## src/rtl/spi_pkg.sv

```systemverilog
// Shared SPI constants and types for the target and the ControlRegs SPI master.
package spi_pkg;
  localparam int SPI_WORD_BITS = 32;
  localparam int SPI_CNT_W     = 6;
  localparam logic [SPI_WORD_BITS-1:0] SPI_TX_IDLE = 32'hFFFF_FFFF;

  // Transfer lengths the master side can issue
  localparam int SPI_XFER_8  = 8;
  localparam int SPI_XFER_16 = 16;
  localparam int SPI_XFER_32 = 32;

  typedef enum logic {
    SPI_IDLE   = 1'b0,
    SPI_ACTIVE = 1'b1
  } spi_state_e;
endpackage

```

## src/rtl/spi_if.sv

```systemverilog
// SPI pins plus the TX/RX word handshakes of the SPI target.
interface spi_if;
  import spi_pkg::*;

  logic                     IN_SPI_clk;
  logic                     IN_SPI_mosi;
  logic                     IN_SPI_cs_n;
  logic                     OUT_SPI_miso;
  logic [SPI_WORD_BITS-1:0] IN_txData;
  logic                     IN_txValid;
  logic                     OUT_txReady;
  logic [SPI_WORD_BITS-1:0] OUT_rxData;
  logic [SPI_CNT_W-1:0]     OUT_rxBits;
  logic                     OUT_rxValid;
  logic                     IN_rxReady;
  logic                     OUT_txUnderrun;
  logic                     OUT_rxOverflow;
  logic                     IN_clrErr;

  modport slave (
    input  IN_SPI_clk, IN_SPI_mosi, IN_SPI_cs_n, IN_txData, IN_txValid,
           IN_rxReady, IN_clrErr,
    output OUT_SPI_miso, OUT_txReady, OUT_rxData, OUT_rxBits, OUT_rxValid,
           OUT_txUnderrun, OUT_rxOverflow
  );

  modport master (
    output IN_SPI_clk, IN_SPI_mosi, IN_SPI_cs_n, IN_txData, IN_txValid,
           IN_rxReady, IN_clrErr,
    input  OUT_SPI_miso, OUT_txReady, OUT_rxData, OUT_rxBits, OUT_rxValid,
           OUT_txUnderrun, OUT_rxOverflow
  );
endinterface

```

## src/rtl/spi_shift_core.sv

```systemverilog
// RX/TX shift registers, bit counter and SCK rise detection for the SPI target.
module spi_shift_core
  import spi_pkg::*;
#(
  parameter int WORD_BITS = SPI_WORD_BITS,
  parameter logic [SPI_WORD_BITS-1:0] TX_IDLE = SPI_TX_IDLE
) (
  input  logic                     clk,
  input  logic                     rst,
  input  logic                     sck,
  input  logic                     mosi,
  input  logic                     cs_n,
  input  logic                     active,
  input  logic                     close,
  input  logic                     load,
  input  logic [SPI_WORD_BITS-1:0] load_word,
  output logic                     miso,
  output logic                     wrap,
  output logic [SPI_CNT_W-1:0]     bit_cnt,
  output logic [SPI_WORD_BITS-1:0] rx_word
);
  localparam logic [SPI_CNT_W-1:0] LAST_BIT = SPI_CNT_W'(WORD_BITS - 1);

  logic                     sck_prev;
  logic                     rise;
  logic                     step;
  logic [SPI_WORD_BITS-1:0] rx_shift;
  logic [SPI_WORD_BITS-1:0] tx_shift;
  logic [SPI_WORD_BITS-1:0] rx_next;

  // A rise coinciding with cs_n going high is not a data edge
  assign rise    = sck & ~sck_prev;
  assign step    = active & ~cs_n & rise;
  assign wrap    = step && (bit_cnt == LAST_BIT);
  assign rx_next = {rx_shift[SPI_WORD_BITS-2:0], mosi};
  assign rx_word = wrap ? rx_next : rx_shift;
  assign miso    = tx_shift[SPI_WORD_BITS-1];

  always_ff @(posedge clk or negedge rst) begin
    if (!rst) begin
      sck_prev <= 1'b0;
      bit_cnt  <= '0;
      rx_shift <= '0;
      tx_shift <= TX_IDLE;
    end else begin
      sck_prev <= sck;
      // Cleared after every delivery so a short word arrives right-aligned
      if (close || wrap) begin
        bit_cnt  <= '0;
        rx_shift <= '0;
      end else if (step) begin
        bit_cnt  <= bit_cnt + 1'b1;
        rx_shift <= rx_next;
      end
      if (load)
        tx_shift <= load_word;
      else if (step)
        tx_shift <= {tx_shift[SPI_WORD_BITS-2:0], 1'b0};
    end
  end
endmodule

```

## src/rtl/spi_target.sv

```systemverilog
// SPI mode-0 target: frame FSM, TX holding register, RX holding register and sticky errors.
module spi_target
  import spi_pkg::*;
#(
  parameter int WORD_BITS = SPI_WORD_BITS,
  parameter logic [SPI_WORD_BITS-1:0] TX_IDLE = SPI_TX_IDLE
) (
  input  logic clk,
  input  logic rst,
  spi_if.slave bus
);
  spi_state_e               state, state_next;
  logic                     start, close, load, wrap, deliver, rx_accept, tx_write;
  logic [SPI_CNT_W-1:0]     bit_cnt;
  logic [SPI_CNT_W-1:0]     deliver_bits;
  logic [SPI_WORD_BITS-1:0] rx_word;
  logic [SPI_WORD_BITS-1:0] load_word;
  logic                     hold_valid;
  logic [SPI_WORD_BITS-1:0] hold_data;
  logic                     rx_valid;
  logic [SPI_WORD_BITS-1:0] rx_data;
  logic [SPI_CNT_W-1:0]     rx_bits;
  logic                     tx_underrun, rx_overflow;

  always_ff @(posedge clk or negedge rst) begin
    if (!rst) state <= SPI_IDLE;
    else      state <= state_next;
  end

  always_comb begin
    state_next = state;
    start      = 1'b0;
    close      = 1'b0;
    case (state)
      SPI_IDLE: if (!bus.IN_SPI_cs_n) begin
        state_next = SPI_ACTIVE;
        start      = 1'b1;
      end
      SPI_ACTIVE: if (bus.IN_SPI_cs_n) begin
        state_next = SPI_IDLE;
        close      = 1'b1;
      end
      default: state_next = SPI_IDLE;
    endcase
  end

  spi_shift_core #(.WORD_BITS(WORD_BITS), .TX_IDLE(TX_IDLE)) u_core (
    .clk       (clk),
    .rst       (rst),
    .sck       (bus.IN_SPI_clk),
    .mosi      (bus.IN_SPI_mosi),
    .cs_n      (bus.IN_SPI_cs_n),
    .active    (state == SPI_ACTIVE),
    .close     (close),
    .load      (load),
    .load_word (load_word),
    .miso      (bus.OUT_SPI_miso),
    .wrap      (wrap),
    .bit_cnt   (bit_cnt),
    .rx_word   (rx_word)
  );

  // Loads happen only with cs_n low, so an empty holding register is always an underrun
  assign load         = start | wrap;
  assign load_word    = hold_valid ? hold_data : TX_IDLE;
  assign tx_write     = bus.IN_txValid & ~hold_valid;
  assign deliver      = wrap | (close & (bit_cnt != '0));
  assign deliver_bits = wrap ? SPI_CNT_W'(WORD_BITS) : bit_cnt;
  assign rx_accept    = ~rx_valid | bus.IN_rxReady;

  always_ff @(posedge clk or negedge rst) begin
    if (!rst) begin
      hold_valid  <= 1'b0;
      hold_data   <= '0;
      rx_valid    <= 1'b0;
      rx_data     <= '0;
      rx_bits     <= '0;
      tx_underrun <= 1'b0;
      rx_overflow <= 1'b0;
    end else begin
      if (load && hold_valid) hold_valid <= 1'b0;
      if (tx_write) begin
        hold_valid <= 1'b1;
        hold_data  <= bus.IN_txData;
      end

      if (deliver && rx_accept) begin
        rx_valid <= 1'b1;
        rx_data  <= rx_word;
        rx_bits  <= deliver_bits;
      end else if (rx_valid && bus.IN_rxReady) begin
        rx_valid <= 1'b0;
      end

      if (load && !hold_valid) tx_underrun <= 1'b1;
      else if (bus.IN_clrErr)  tx_underrun <= 1'b0;
      if (deliver && !rx_accept) rx_overflow <= 1'b1;
      else if (bus.IN_clrErr)    rx_overflow <= 1'b0;
    end
  end

  assign bus.OUT_txReady    = ~hold_valid;
  assign bus.OUT_rxValid    = rx_valid;
  assign bus.OUT_rxData     = rx_data;
  assign bus.OUT_rxBits     = rx_bits;
  assign bus.OUT_txUnderrun = tx_underrun;
  assign bus.OUT_rxOverflow = rx_overflow;
endmodule

```

## src/flat_wrapper.sv

```systemverilog
// flat-port wrapper written by rule: the top's interface ports become plain ports
module spi_target_flat import spi_pkg::*;
#(
  parameter int WORD_BITS = SPI_WORD_BITS,
  parameter logic [SPI_WORD_BITS-1:0] TX_IDLE = SPI_TX_IDLE
)
  (clk, rst, bus_IN_SPI_clk, bus_IN_SPI_mosi, bus_IN_SPI_cs_n, bus_IN_txData, bus_IN_txValid, bus_IN_rxReady, bus_IN_clrErr, bus_OUT_SPI_miso, bus_OUT_txReady, bus_OUT_rxData, bus_OUT_rxBits, bus_OUT_rxValid, bus_OUT_txUnderrun, bus_OUT_rxOverflow);
  spi_if bus_i ();
  input  logic clk;
  input  logic rst;
  input wire logic [$bits(bus_i.IN_SPI_clk)-1:0] bus_IN_SPI_clk;
  input wire logic [$bits(bus_i.IN_SPI_mosi)-1:0] bus_IN_SPI_mosi;
  input wire logic [$bits(bus_i.IN_SPI_cs_n)-1:0] bus_IN_SPI_cs_n;
  input wire logic [$bits(bus_i.IN_txData)-1:0] bus_IN_txData;
  input wire logic [$bits(bus_i.IN_txValid)-1:0] bus_IN_txValid;
  input wire logic [$bits(bus_i.IN_rxReady)-1:0] bus_IN_rxReady;
  input wire logic [$bits(bus_i.IN_clrErr)-1:0] bus_IN_clrErr;
  output wire logic [$bits(bus_i.OUT_SPI_miso)-1:0] bus_OUT_SPI_miso;
  output wire logic [$bits(bus_i.OUT_txReady)-1:0] bus_OUT_txReady;
  output wire logic [$bits(bus_i.OUT_rxData)-1:0] bus_OUT_rxData;
  output wire logic [$bits(bus_i.OUT_rxBits)-1:0] bus_OUT_rxBits;
  output wire logic [$bits(bus_i.OUT_rxValid)-1:0] bus_OUT_rxValid;
  output wire logic [$bits(bus_i.OUT_txUnderrun)-1:0] bus_OUT_txUnderrun;
  output wire logic [$bits(bus_i.OUT_rxOverflow)-1:0] bus_OUT_rxOverflow;
  assign bus_i.IN_SPI_clk = bus_IN_SPI_clk;
  assign bus_i.IN_SPI_mosi = bus_IN_SPI_mosi;
  assign bus_i.IN_SPI_cs_n = bus_IN_SPI_cs_n;
  assign bus_i.IN_txData = bus_IN_txData;
  assign bus_i.IN_txValid = bus_IN_txValid;
  assign bus_i.IN_rxReady = bus_IN_rxReady;
  assign bus_i.IN_clrErr = bus_IN_clrErr;
  assign bus_OUT_SPI_miso = bus_i.OUT_SPI_miso;
  assign bus_OUT_txReady = bus_i.OUT_txReady;
  assign bus_OUT_rxData = bus_i.OUT_rxData;
  assign bus_OUT_rxBits = bus_i.OUT_rxBits;
  assign bus_OUT_rxValid = bus_i.OUT_rxValid;
  assign bus_OUT_txUnderrun = bus_i.OUT_txUnderrun;
  assign bus_OUT_rxOverflow = bus_i.OUT_rxOverflow;
  spi_target #(.WORD_BITS(WORD_BITS), .TX_IDLE(TX_IDLE)) u_core (.clk(clk), .rst(rst), .bus(bus_i));
endmodule
```

## config.mk

```make
export PLATFORM = ihp-sg13g2
export DESIGN_NAME = spi_target_flat
export DESIGN_NICKNAME = d
export VERILOG_FILES = /design/src/rtl/spi_pkg.sv /design/src/rtl/spi_if.sv /design/src/rtl/spi_shift_core.sv /design/src/rtl/spi_target.sv /design/src/flat_wrapper.sv
export SDC_FILE = /design/constraint.sdc
export NUM_CORES = 1
export LEC_CHECK = 0
export ABC_AREA = 1
export BUFFER_PORTS_ARGS = -buffer_cell sg13g2_buf_2
export CAP_MARGIN = 10
export CORE_MARGIN = 35
export CORE_UTILIZATION = 56
export CTS_CLUSTER_DIAMETER = 60
export CTS_CLUSTER_SIZE = 5
export DETAILED_ROUTE_END_ITERATION = 8
export PLACE_DENSITY = 0.82
export SYNTH_ARGS = -nofsm -noshare
export SYNTH_HDL_FRONTEND = slang
export SYNTH_SLANG_ARGS = --single-unit
```

## constraint.sdc

```tcl
create_clock -name clk -period 2.8 [get_ports clk]
set_clock_uncertainty 0.05 [all_clocks]
set_input_delay 0.14 -clock clk [delete_from_list [all_inputs] [get_ports clk]]
set_output_delay 0.14 -clock clk [all_outputs]
set_load 0.01 [all_outputs]
```

==> results of run 1 <==
[layout by cell type, fill, tap and decap left out]
cell type	netlist	final
buf_8	7	33
buf_2	18	84
inv_2	4	4
dfrbpq_1	146	146
nand4_1	1	1
mux2_1	1	1
a21oi_1	64	64
nor2b_1	32	32
nor2_1	80	80
nand2b_1	4	4
buf_1	20	91
inv_1	91	105
dlygate4sd3_1	0	40
buf_16	0	16
o21ai_1	69	69
nor2b_2	1	1
nand3_1	49	49
nor3_2	1	1
nand2_1	172	172
nand2_2	5	5
nor3_1	36	36
a22oi_1	2	2
[where the power goes]
part | switching (mW) | total, mW | internal, mW
clock network | 0.729 | 2.44 | 1.71
registers | 0.0941 | 3.35 | 3.25
logic | 0.390 | 0.667 | 0.277
total | 1.21 | 6.45 | 5.24
[how the worst min path moves through the flow]
stage | slack [ns] | endpoint | cells after the start
2_1_floorplan | 0.12 | u_core.u_core.sck_prev | 0
3_3_place_gp | 0.19 | u_core.u_core.sck_prev | 1
3_5_place_dp | 0.20 | u_core.u_core.sck_prev | 1
4_1_cts | 0.08 | u_core.hold_data[2] | 4
5_1_grt | 0.16 | u_core.hold_data[2] | 4
6_report | 0.11 | u_core.hold_data[2] | 4
[cells in the mapped netlist]
library cell	number	area, um^2
nand2_1	172	1250
dfrbpq_1	146	7150
inv_1	91	495
nor2_1	80	581
o21ai_1	69	626
a21oi_1	64	581
nand3_1	49	445
nor3_1	36	327
nor2b_1	32	290
buf_1	20	145
buf_2	18	163
buf_8	7	165
buf_4	6	87.1
nand2_2	5	54.4
inv_2	4	29.0
nand2b_1	4	36.3
a22oi_1	2	21.7
mux2_1	1	18.1
nand4_1	1	10.9
nor2b_2	1	12.7
nor3_2	1	16.3
[through the flow]
| step | hold slack [ns] | util [%] | area, um^2 | power [mW] | setup WS (ns) |
|---|---|---|---|---|---|
| detailed placement | 0.201 | 62.3 | 13400 | 3.97 | 1.17 |
| global placement | 0.193 | 62.3 | 13400 | 3.95 | 1.26 |
| global route | 0.156 | 72.8 | 15600 | 6.68 | 0.967 |
| CTS | 0.0759 | 72.8 | 15600 | 6.47 | 1.13 |
| finish | 0.113 | 72.8 | 15600 | 6.45 | 1.11 |
| floorplan | 0.122 | - | 12500 | 3.76 | 1.70 |
[cell type report]
class                           count  share of cell area [%]
Clock inverter                     14                   0.488
Clock buffer                       49                    9.64
Inverter                           95                    3.36
Timing Repair Buffer              215                    13.3
Sequential cell                   146                    45.8
Multi-Input combinational cell    517                    27.4
[registers in the layout, summed over array words and instances (netlist names)]
signal                     count
u_core.hold_valid              1
u_core.bus.OUT_rxData         32
u_core.bus.OUT_rxValid         1
u_core.bus.OUT_rxBits          6
u_core.hold_data              32
u_core.u_core.sck_prev         1
u_core.u_core.rx_shift        32
u_core.u_core.tx_shift        32
u_core.u_core.bit_cnt          6
u_core.state                   1
u_core.bus.OUT_rxOverflow      1
u_core.bus.OUT_txUnderrun      1
[worst max-delay path: cells and delay by family, from the launching register on]
family                 cells  cell delay, ns
buffers and inverters      2            0.33
flip-flops                 1            0.21
AND/OR/NAND/NOR            7            0.95
[kinds of logic after synthesis]
group           synth area share, %
compound gates                 9.82
simple gates                   24.2
buf+inv                        8.68
flops                          57.2
mux                           0.145
[routing by layer]
layer   GRT usage (%)  up-vias  share of wire (%)
Metal4         0.0983        0                2.7
Metal2           17.6     2645                 55
Metal5              0        -                  0
Metal3           10.1      128                 43
Metal1              -     3133                  -
==> flow_summary.yaml, run 1 <==
outcome:
  status: "finished, violations left"
  violations: "max-fanout violations"
floorplan:
  die_w_um: 219
  rows: 38
  die_h_um: 219
  tapCellCount: 0
  dieArea_um2: 48100
  io_pins: 83
  core-area_um2: 21400
  start_util_pct: 58.3
sta:
  rsz0062_at_grt: "no"
  setup_viol: 0
  finalSetupTns_ns: 0
  drv_fanout: 1
  worst_slew_pin_slew_ns: 0.389
  period_minus_slack_ns: 1.69
  hold_viol: 0
  fmax_mhz: 593
  finalCritPeriodShare_pct: 60.2
  final_max_slew_viol_count: 0
  slew_headroom_pct: 84.5
worst_setup_path:
  path_cells: "nand2_2 > nor3_2 > nand2_1 > nand2_2 > nand3_1 > buf_2 > buf_1 > nand2_1 > nand2_1"
  critPathLaunchType: "register"
  critPathCapture: "u_core.bus.OUT_rxBits[5]"
  crit_slowest_cell: "nand3_1"
  r2r_slack_ns: 1.11
  cp_common_cell: "nand2_1"
  startpoint: "u_core.u_core.bit_cnt[1]"
  max_stage_delay_ns: 0.35
  r2r-start: "u_core.u_core.bit_cnt[1]"
  rr_endpoint: "u_core.bus.OUT_rxBits[5]"
  end_kind: "register"
  cp.arrival_ns: 1.88
  cp.required_ns: 2.99
  reg2regPathDepth: 9
  cp_max_fo: 8
  worst-setup-path-type: "register to register"
clock_network:
  cts_buffer_depth: 3
  clk_pin_slew_ns: 0.03
  clock_latency_ns: 0.38
  cts_tree: "built"
  post_cts_resized: 0
  numClockSinks: 146
  postCtsSetupBuffers: 0
  htree_levels: 5
  cts_buffers: 49
  cts-root-buf: "buf_8"
  postCtsHoldBufs: 40
route:
  route.layer.metal2.wl_mm: 13.2
  vias_per_cell: 5.70
  drcViolationCount: 0
  wl_per_cell_um: 23.2
  dr_total_vias: 5906
  wl_mm: 24.1
  dr.pass1.iters: 4
  ant_nets: 0
  metal3WireLength_mm: 10.3
  routed-wl-metal4_um: 655
  drt-initial-drc-count: 249
placement:
  portBuffers: 82
  dp_hpwl_mm: 16.8
  globalplace.congestion: 0.505
  dp.cells: 933
finish:
  syn2layout_area_growth_pct: 24.8
  num-fill-cells: 910
  seq_area_um2: 7150
  multiInputGateArea_um2: 4270
  final-instance-count-excl-fill: 1036
  layout.nets: 1064
  antenna_cells: 0
  drive_above_1_share_pct: 13.9
synth:
  seq_area_frac_synth_pct: 57.2
  syn-num-nets: 849
  synth_cells: 809
  yosysWarningCount: 1
  ys_types: 21
  netlist_area_um2: 12500
  ys_ff_latch: 146
  avgSynthCellArea_um2: 15.5
power_and_ir_drop:
  p_leak_nw: 490
  powerDensity_nw_per_um2: 413
  ir_drop_mv: 11.8
global_routing:
  grt_pass1_vias: 5973
  grt_usage_pct: 6.77
  grt_max_degree: 17
  grt_pass1_wl_mm: 38.5
  grt-ovfl-total: 0
  antenna_found_initial: 0
hold_path:
  hold_path_class: "input pin to register"
  min_from: "bus_IN_txValid"
run:
  maxCapViolCount: 0
Power figures use the tool's default switching activity.
==> inputs of run 2 (changes only) <==
--- a/config.mk
+++ b/config.mk
@@ -5,7 +5,7 @@
 export SDC_FILE = /design/constraint.sdc
 export NUM_CORES = 1
 export LEC_CHECK = 0
-export ABC_AREA = 1
+export ABC_AREA = 0
 export BUFFER_PORTS_ARGS = -buffer_cell sg13g2_buf_2
 export CAP_MARGIN = 10
 export CORE_MARGIN = 35
@@ -13,7 +13,7 @@
 export CTS_CLUSTER_DIAMETER = 60
 export CTS_CLUSTER_SIZE = 5
 export DETAILED_ROUTE_END_ITERATION = 8
-export PLACE_DENSITY = 0.82
+export PLACE_DENSITY = 0.83
 export SYNTH_ARGS = -nofsm -noshare
 export SYNTH_HDL_FRONTEND = slang
 export SYNTH_SLANG_ARGS = --single-unit
==> constraint.sdc (replaced) <==
create_clock -name clk -period 1.7 [get_ports clk]
set_clock_uncertainty 0.05 [all_clocks]
set_input_delay 0.085 -clock clk [delete_from_list [all_inputs] [get_ports clk]]
set_output_delay 0.085 -clock clk [all_outputs]
set_load 0.01 [all_outputs]
==> run 2 against run 1 <==
Compared with the run above: the flow still finishes with violations (max-fanout violations); final area decreased by 3.9%; final cell count decreased by 18%; setup slack got worse by 1.0 ns; critical path depth decreased by 4; via count decreased by 11%; utilization increased by 1.2 points; largest power group unchanged; sequential power increased by 79%; fmax increased by 5.8%.
==> flow_summary.yaml, run 2 <==
sta:
  fmax_mhz: 628
  slew_headroom_pct: 82.2
  worst_slew_pin_slew_ns: 0.447
  finalCritPeriodShare_pct: 93.7
  period_minus_slack_ns: 1.59
  timing.hold.ws_ns: 0.0750
  setup_viol: 0
  final_max_slew_viol_count: 0
  hold_viol: 0
  drv_fanout: 1
worst_setup_path:
  reg2regPathDepth: 5
  rr_endpoint: "u_core.bus.OUT_rxData[18]"
  critPathCapture: "u_core.bus.OUT_rxData[18]"
  worst-setup-path-type: "register to register"
  cp.arrival_ns: 1.75
  critPathLaunchType: "register"
  r2r-start: "u_core.u_core.bit_cnt[0]"
  cp.required_ns: 1.86
  startpoint: "u_core.u_core.bit_cnt[0]"
  cp_max_fo: 8
  r2r_slack_ns: 0.11
  end_kind: "register"
finish:
  antenna_cells: 0
  drive_above_1_share_pct: 16.2
  final_common_cell: "dfrbpq_1"
  final_cell_mix: "146 x dfrbpq_1, 117 x inv_1, 88 x buf_2, 87 x buf_1, 64 x a221oi_1"
  syn2layout_area_growth_pct: 26.7
  design_area_um2: 15000
  postLayoutCoreUtil_pct: 74.0
  final-instance-count-excl-fill: 846
  layout.nets: 874
route:
  drt-initial-drc-count: 299
  dr_total_vias: 5237
  wl_mm: 23.5
  dr.pass1.iters: 5
  drcViolationCount: 0
  vias_per_cell: 6.19
  wl_per_cell_um: 27.8
  ant_nets: 0
global_routing:
  antenna_found_initial: 0
  grt_usage_pct: 6.72
  grt_max_degree: 17
  grt_pass1_wl_mm: 36.3
  grt-ovfl-total: 0
  grt_pass1_vias: 5393
clock_network:
  clk_pin_slew_ns: 0.03
  clock_latency_ns: 0.36
  cts_buffers: 49
  htree_levels: 5
  cts_buffer_depth: 3
  numClockSinks: 146
  cts-root-buf: "buf_8"
  cts_tree: "built"
  post_cts_resized: 0
power_and_ir_drop:
  p_comb_share_pct: 12.5
  powerDensity_nw_per_um2: 761
  ir_drop_mv: 19.9
  power_frac_seq_pct: 52.4
  power_mw: 11.4
  p_int_mw: 9.26
  switching_share_pct: 18.9
  p_switching_mw: 2.16
  p_leak_nw: 470
  p_clk_share_pct: 35.1
synth:
  yosysWarningCount: 1
  yosys.area.top_type_share_pct: 60.4
  ys.flop_type: "dfrbpq_1"
  seq_area_frac_synth_pct: 60.4
  avgSynthCellArea_um2: 19.2
  ys_ff_latch: 146
  synth_cells: 617
  netlist_area_um2: 11800
  ys_top_cells_by_count: "146 x dfrbpq_1, 103 x inv_1, 64 x a221oi_1"
  yosysMostFrequentCell: "dfrbpq_1"
  ys_types: 25
  yosysTopAreaCell: "dfrbpq_1"
  synthTopCellsByArea: "dfrbpq_1 60%, a221oi_1 7.8%, mux2_1 4.9%, inv_1 4.7%, a21o_1 4.4%"
  syn-num-nets: 657
hold_path:
  hold_path_class: "input pin to register"
floorplan:
  die_w_um: 215
  core-area_um2: 20300
  io_pins: 83
  rows: 37
  die_h_um: 215
  dieArea_um2: 46400
  tapCellCount: 0
  start_util_pct: 58.4
placement:
  dp_hpwl_mm: 17.0
  dp.cells: 741
  globalplace.congestion: 0.536
  place_area_um2: 12800
  portBuffers: 82
run:
  maxCapViolCount: 0
outcome:
  violations: "max-fanout violations"
  status: "finished, violations left"
## run 2: cell count changes after synthesis, moves of 12 or more
cell      before  now
mux2_1         1   32
a21o_1         0   41
nor2b_1       32    2
nor2_1        80   40
inv_1         91  103
nand2b_1       4   36
nand3_1       49    1
nand2_1      172    7
a221oi_1       0   64
and2_1         0   36
a21oi_1       64    4
o21ai_1       69    6
## run 2: worst min-delay path by stage
stage                         startpoint                     end  slack, ns  depth (start not counted)
after floorplan           bus_IN_SPI_clk  u_core.u_core.sck_prev       0.07                          0
after global placement    bus_IN_SPI_clk  u_core.u_core.sck_prev       0.14                          1
after detailed placement  bus_IN_SPI_clk  u_core.u_core.sck_prev       0.14                          1
after CTS                 bus_IN_txValid     u_core.hold_data[9]       0.06                          3
after global routing      bus_IN_txValid     u_core.hold_data[9]       0.08                          3
final                     bus_IN_txValid     u_core.hold_data[9]       0.08                          3
## run 2: area by class of cell
type	count	area, um^2
repair buffers	213	2050
flip-flops and latches	146	7150
inverters	103	561
multi-input cells	321	3650
fillers	769	5280
clock inverters	14	76.2
clock buffers	49	1500
## run 2: kinds of logic (layout without fill, tap and decap cells)
group | Yosys count | in the layout | synth area share, %
and+or+nand+nor | 169 | 169 | 12.4
buffers and inverters | 150 | 379 | 8.73
DFF | 146 | 146 | 60.4
AOI/OAI and AO/OA | 117 | 117 | 13.2
muxes | 32 | 32 | 4.90
xor gates and xnor gates | 3 | 3 | 0.368
## run 2: per-stage QoR
| step | setup slack (ns) | setup TNS, ns |
|---|---|---|
| 2_1_floorplan | 0.436 | 0 |
| 3_3_place_gp | 0.268 | 0 |
| 3_5_place_dp | 0.124 | 0 |
| 4_1_cts | 0.0927 | 0 |
| 5_1_grt | -0.0208 | -0.0446 |
| 6_report | 0.107 | 0 |
## run 2: repair_timing
action,CTS,global route
endpoints found under the setup margin,0,13
hold endpoints to repair,41,0
hold buffers,38,0
setup buffers,0,4
## run 2: power groups by stage
stage	Combinational (mW)	Sequential, mW	Clock (mW)
global route	1.58	6.04	4.19
CTS	1.45	5.98	4.03
detailed placement	1.38	6.02	0
finish	1.43	5.98	4.01
floorplan	0.747	5.99	0
global placement	1.33	5.99	0
## run 2: critical path, stage by stage, from the launching register on
cell and delay, ns:
dfrbpq_1 0.24, nand3_1 0.20, or4_1 0.36, a21o_1 0.24, buf_1 0.18, a221oi_1 0.18
## run 2: layer usage
metal | global-route usage, % | wire [um] | vias up
Metal1 | - | - | 2648
Metal2 | 16.8 | 12200 | 2404
Metal3 | 10.5 | 10300 | 179
Metal4 | 0.227 | 904 | 6
Metal5 | 0 | 21 | -
==> inputs of run 3 (changes only) <==
--- a/config.mk
+++ b/config.mk
@@ -8,7 +8,7 @@
 export ABC_AREA = 0
 export BUFFER_PORTS_ARGS = -buffer_cell sg13g2_buf_2
 export CAP_MARGIN = 10
-export CORE_MARGIN = 35
+export CORE_MARGIN = 20
 export CORE_UTILIZATION = 56
 export CTS_CLUSTER_DIAMETER = 60
 export CTS_CLUSTER_SIZE = 5
==> run 3 against run 2 <==
Compared with the run above: the flow still finishes with violations (max-fanout violations); critical path depth did not move; routed wire length fell by 6.3%; final area barely moved; sequential share of layout area barely moved; clock power barely moved; flip-flop and latch count did not move; combinational power barely moved; setup slack got worse by 0.010 ns; worst hold slack got worse by 0.016 ns; final cell count fell by 0.47%; critical endpoint is now u_core.bus.OUT_rxData[9]; highest routed layer is now Metal4.
==> flow_summary.yaml, run 3 (same netlist as run 2, synthesis figures left out) <==
finish:
  drive_above_1_share_pct: 16.4
  final_cell_mix: "146 x dfrbpq_1, 117 x inv_1, 86 x buf_2, 82 x buf_1, 64 x a221oi_1"
  antenna_cells: 0
  design_area_um2: 15000
  layout.nets: 870
  num-fill-cells: 812
  final_common_cell: "dfrbpq_1"
  syn2layout_area_growth_pct: 26.8
sta:
  finalCritPeriodShare_pct: 94.3
  hold_viol: 0
  period_minus_slack_ns: 1.60
  fmax_mhz: 624
  drv_fanout: 1
  setup_viol: 0
  rsz0062_at_grt: "no"
  worst_slew_pin_slew_ns: 0.450
  finalSetupTns_ns: 0
  slew_headroom_pct: 82.0
  final_max_slew_viol_count: 0
global_routing:
  grt-ovfl-total: 0
  grt_pass1_wl_mm: 34.8
  antenna_found_initial: 0
  grt_usage_pct: 8.71
  grt_pass1_vias: 5303
  grt_max_degree: 17
worst_setup_path:
  path_buf_inv: 1
  critPathTopFamily: "simple AND/OR/NAND/NOR gates"
  worst-setup-path-type: "register to register"
  cp_max_fo: 8
  end_kind: "register"
  max_stage_delay_ns: 0.28
  crit_slowest_cell: "or4_1"
  cp.required_ns: 1.85
  cp.arrival_ns: 1.75
  critPathLaunchType: "register"
  path_cells: "nand3_1 > or4_1 > a21o_1 > buf_1 > a221oi_1"
clock_network:
  cts_buffers: 49
  cts-root-buf: "buf_8"
  cts_tree: "built"
  numClockSinks: 146
  clock_latency_ns: 0.36
  cts_buffer_depth: 3
  htree_levels: 5
  clk_pin_slew_ns: 0.03
outcome:
  status: "finished, violations left"
  violations: "max-fanout violations"
placement:
  place_area_um2: 12800
  dp_hpwl_mm: 15.3
  globalplace.congestion: 0.519
  portBuffers: 82
run:
  maxCapViolCount: 0
route:
  ant_nets: 0
  drt-initial-drc-count: 256
  wl_mm: 22.0
  vias_per_cell: 6.14
  wl_per_cell_um: 26.1
  dr.pass1.iters: 5
  dr_total_vias: 5170
  drcViolationCount: 0
floorplan:
  tapCellCount: 0
  start_util_pct: 58.4
  rows: 37
  die_h_um: 185
  io_pins: 83
  die_w_um: 185
  core-area_um2: 20300
  dieArea_um2: 34400
power_and_ir_drop:
  p_leak_nw: 458
  ir_drop_mv: 7.59
  powerDensity_nw_per_um2: 757
hold_path:
  hold_path_class: "input pin to register"
run 3: changes by cell type in the layout (fill, tap and decap cells not counted):
cell	change
nor4_1	-1
buf_8	+1
nor4_2	+1
dlygate4sd3_1	+1
buf_2	-2
buf_4	+1
buf_1	-5
run 3: metrics by stage:
stage	instances	utilization (%)	power [mW]	hold WS [ns]	worst slack [ns]
detailed placement	740	63.0	7.34	0.136	0.166
global route	842	74.0	11.8	0.0545	0.0346
CTS	842	74.0	11.4	0.0328	0.104
finish	842	74.0	11.4	0.0591	0.0970
global placement	740	63.0	7.28	0.136	0.267
floorplan	617	-	6.74	0.0672	0.436
run 3: path summary, 6_finish.rpt:
path                                            start                    endpoint  slack, ns  depth (start not counted)
max in group asynchronous                         rst    u_core.u_core.bit_cnt[1]       0.65                          5
min reg2reg                u_core.u_core.tx_shift[25]  u_core.u_core.tx_shift[26]       0.25                          2
min in group asynchronous                         rst         u_core.hold_data[3]       0.30                          2
max reg2reg                  u_core.u_core.bit_cnt[0]    u_core.bus.OUT_rxData[9]        0.1                          5
min                                    bus_IN_txValid         u_core.hold_data[0]       0.06                          3
max                          u_core.u_core.bit_cnt[0]    u_core.bus.OUT_rxData[9]        0.1                          5
run 3: where the power goes:
part           internal [mW]  switching [mW]  total, mW
registers               5.70           0.268       5.97
clock network           2.81            1.19       4.00
logic                  0.750           0.646       1.40
total                   9.26            2.11       11.4
run 3: final cells by class:
class	instances	area (um^2)	share of cell area, %
flip-flops and latches	146	7150	47.7
multi-input cells	321	3670	24.4
repair buffers	209	2050	13.7
clock buffers	49	1500	10.0
inverters	103	561	3.74
clock inverters	14	76.2	0.508
run 3: metal layers:
layer / GRT usage (%) / vias to the layer above / wire (um)
Metal1: - / 2655 / -
Metal3: 12.7 / 133 / 9100
Metal5: 0 / - / 0
Metal2: 23.4 / 2382 / 12300
Metal4: 0 / 0 / 606
run 3: worst reg2reg max path, stage delays in order, from the launching register on:
cell and delay [ns]:
dfrbpq_1 0.24, nand3_1 0.24, or4_1 0.28, a21o_1 0.24
buf_1 0.19, a221oi_1 0.21
run 3: timing repair:
item                                   CTS  global route
gates resized for setup                  0             1
setup buffers                            0             0
hold buffers                            39             0
setup endpoints to repair                0             1
endpoints found under the hold margin   41             0
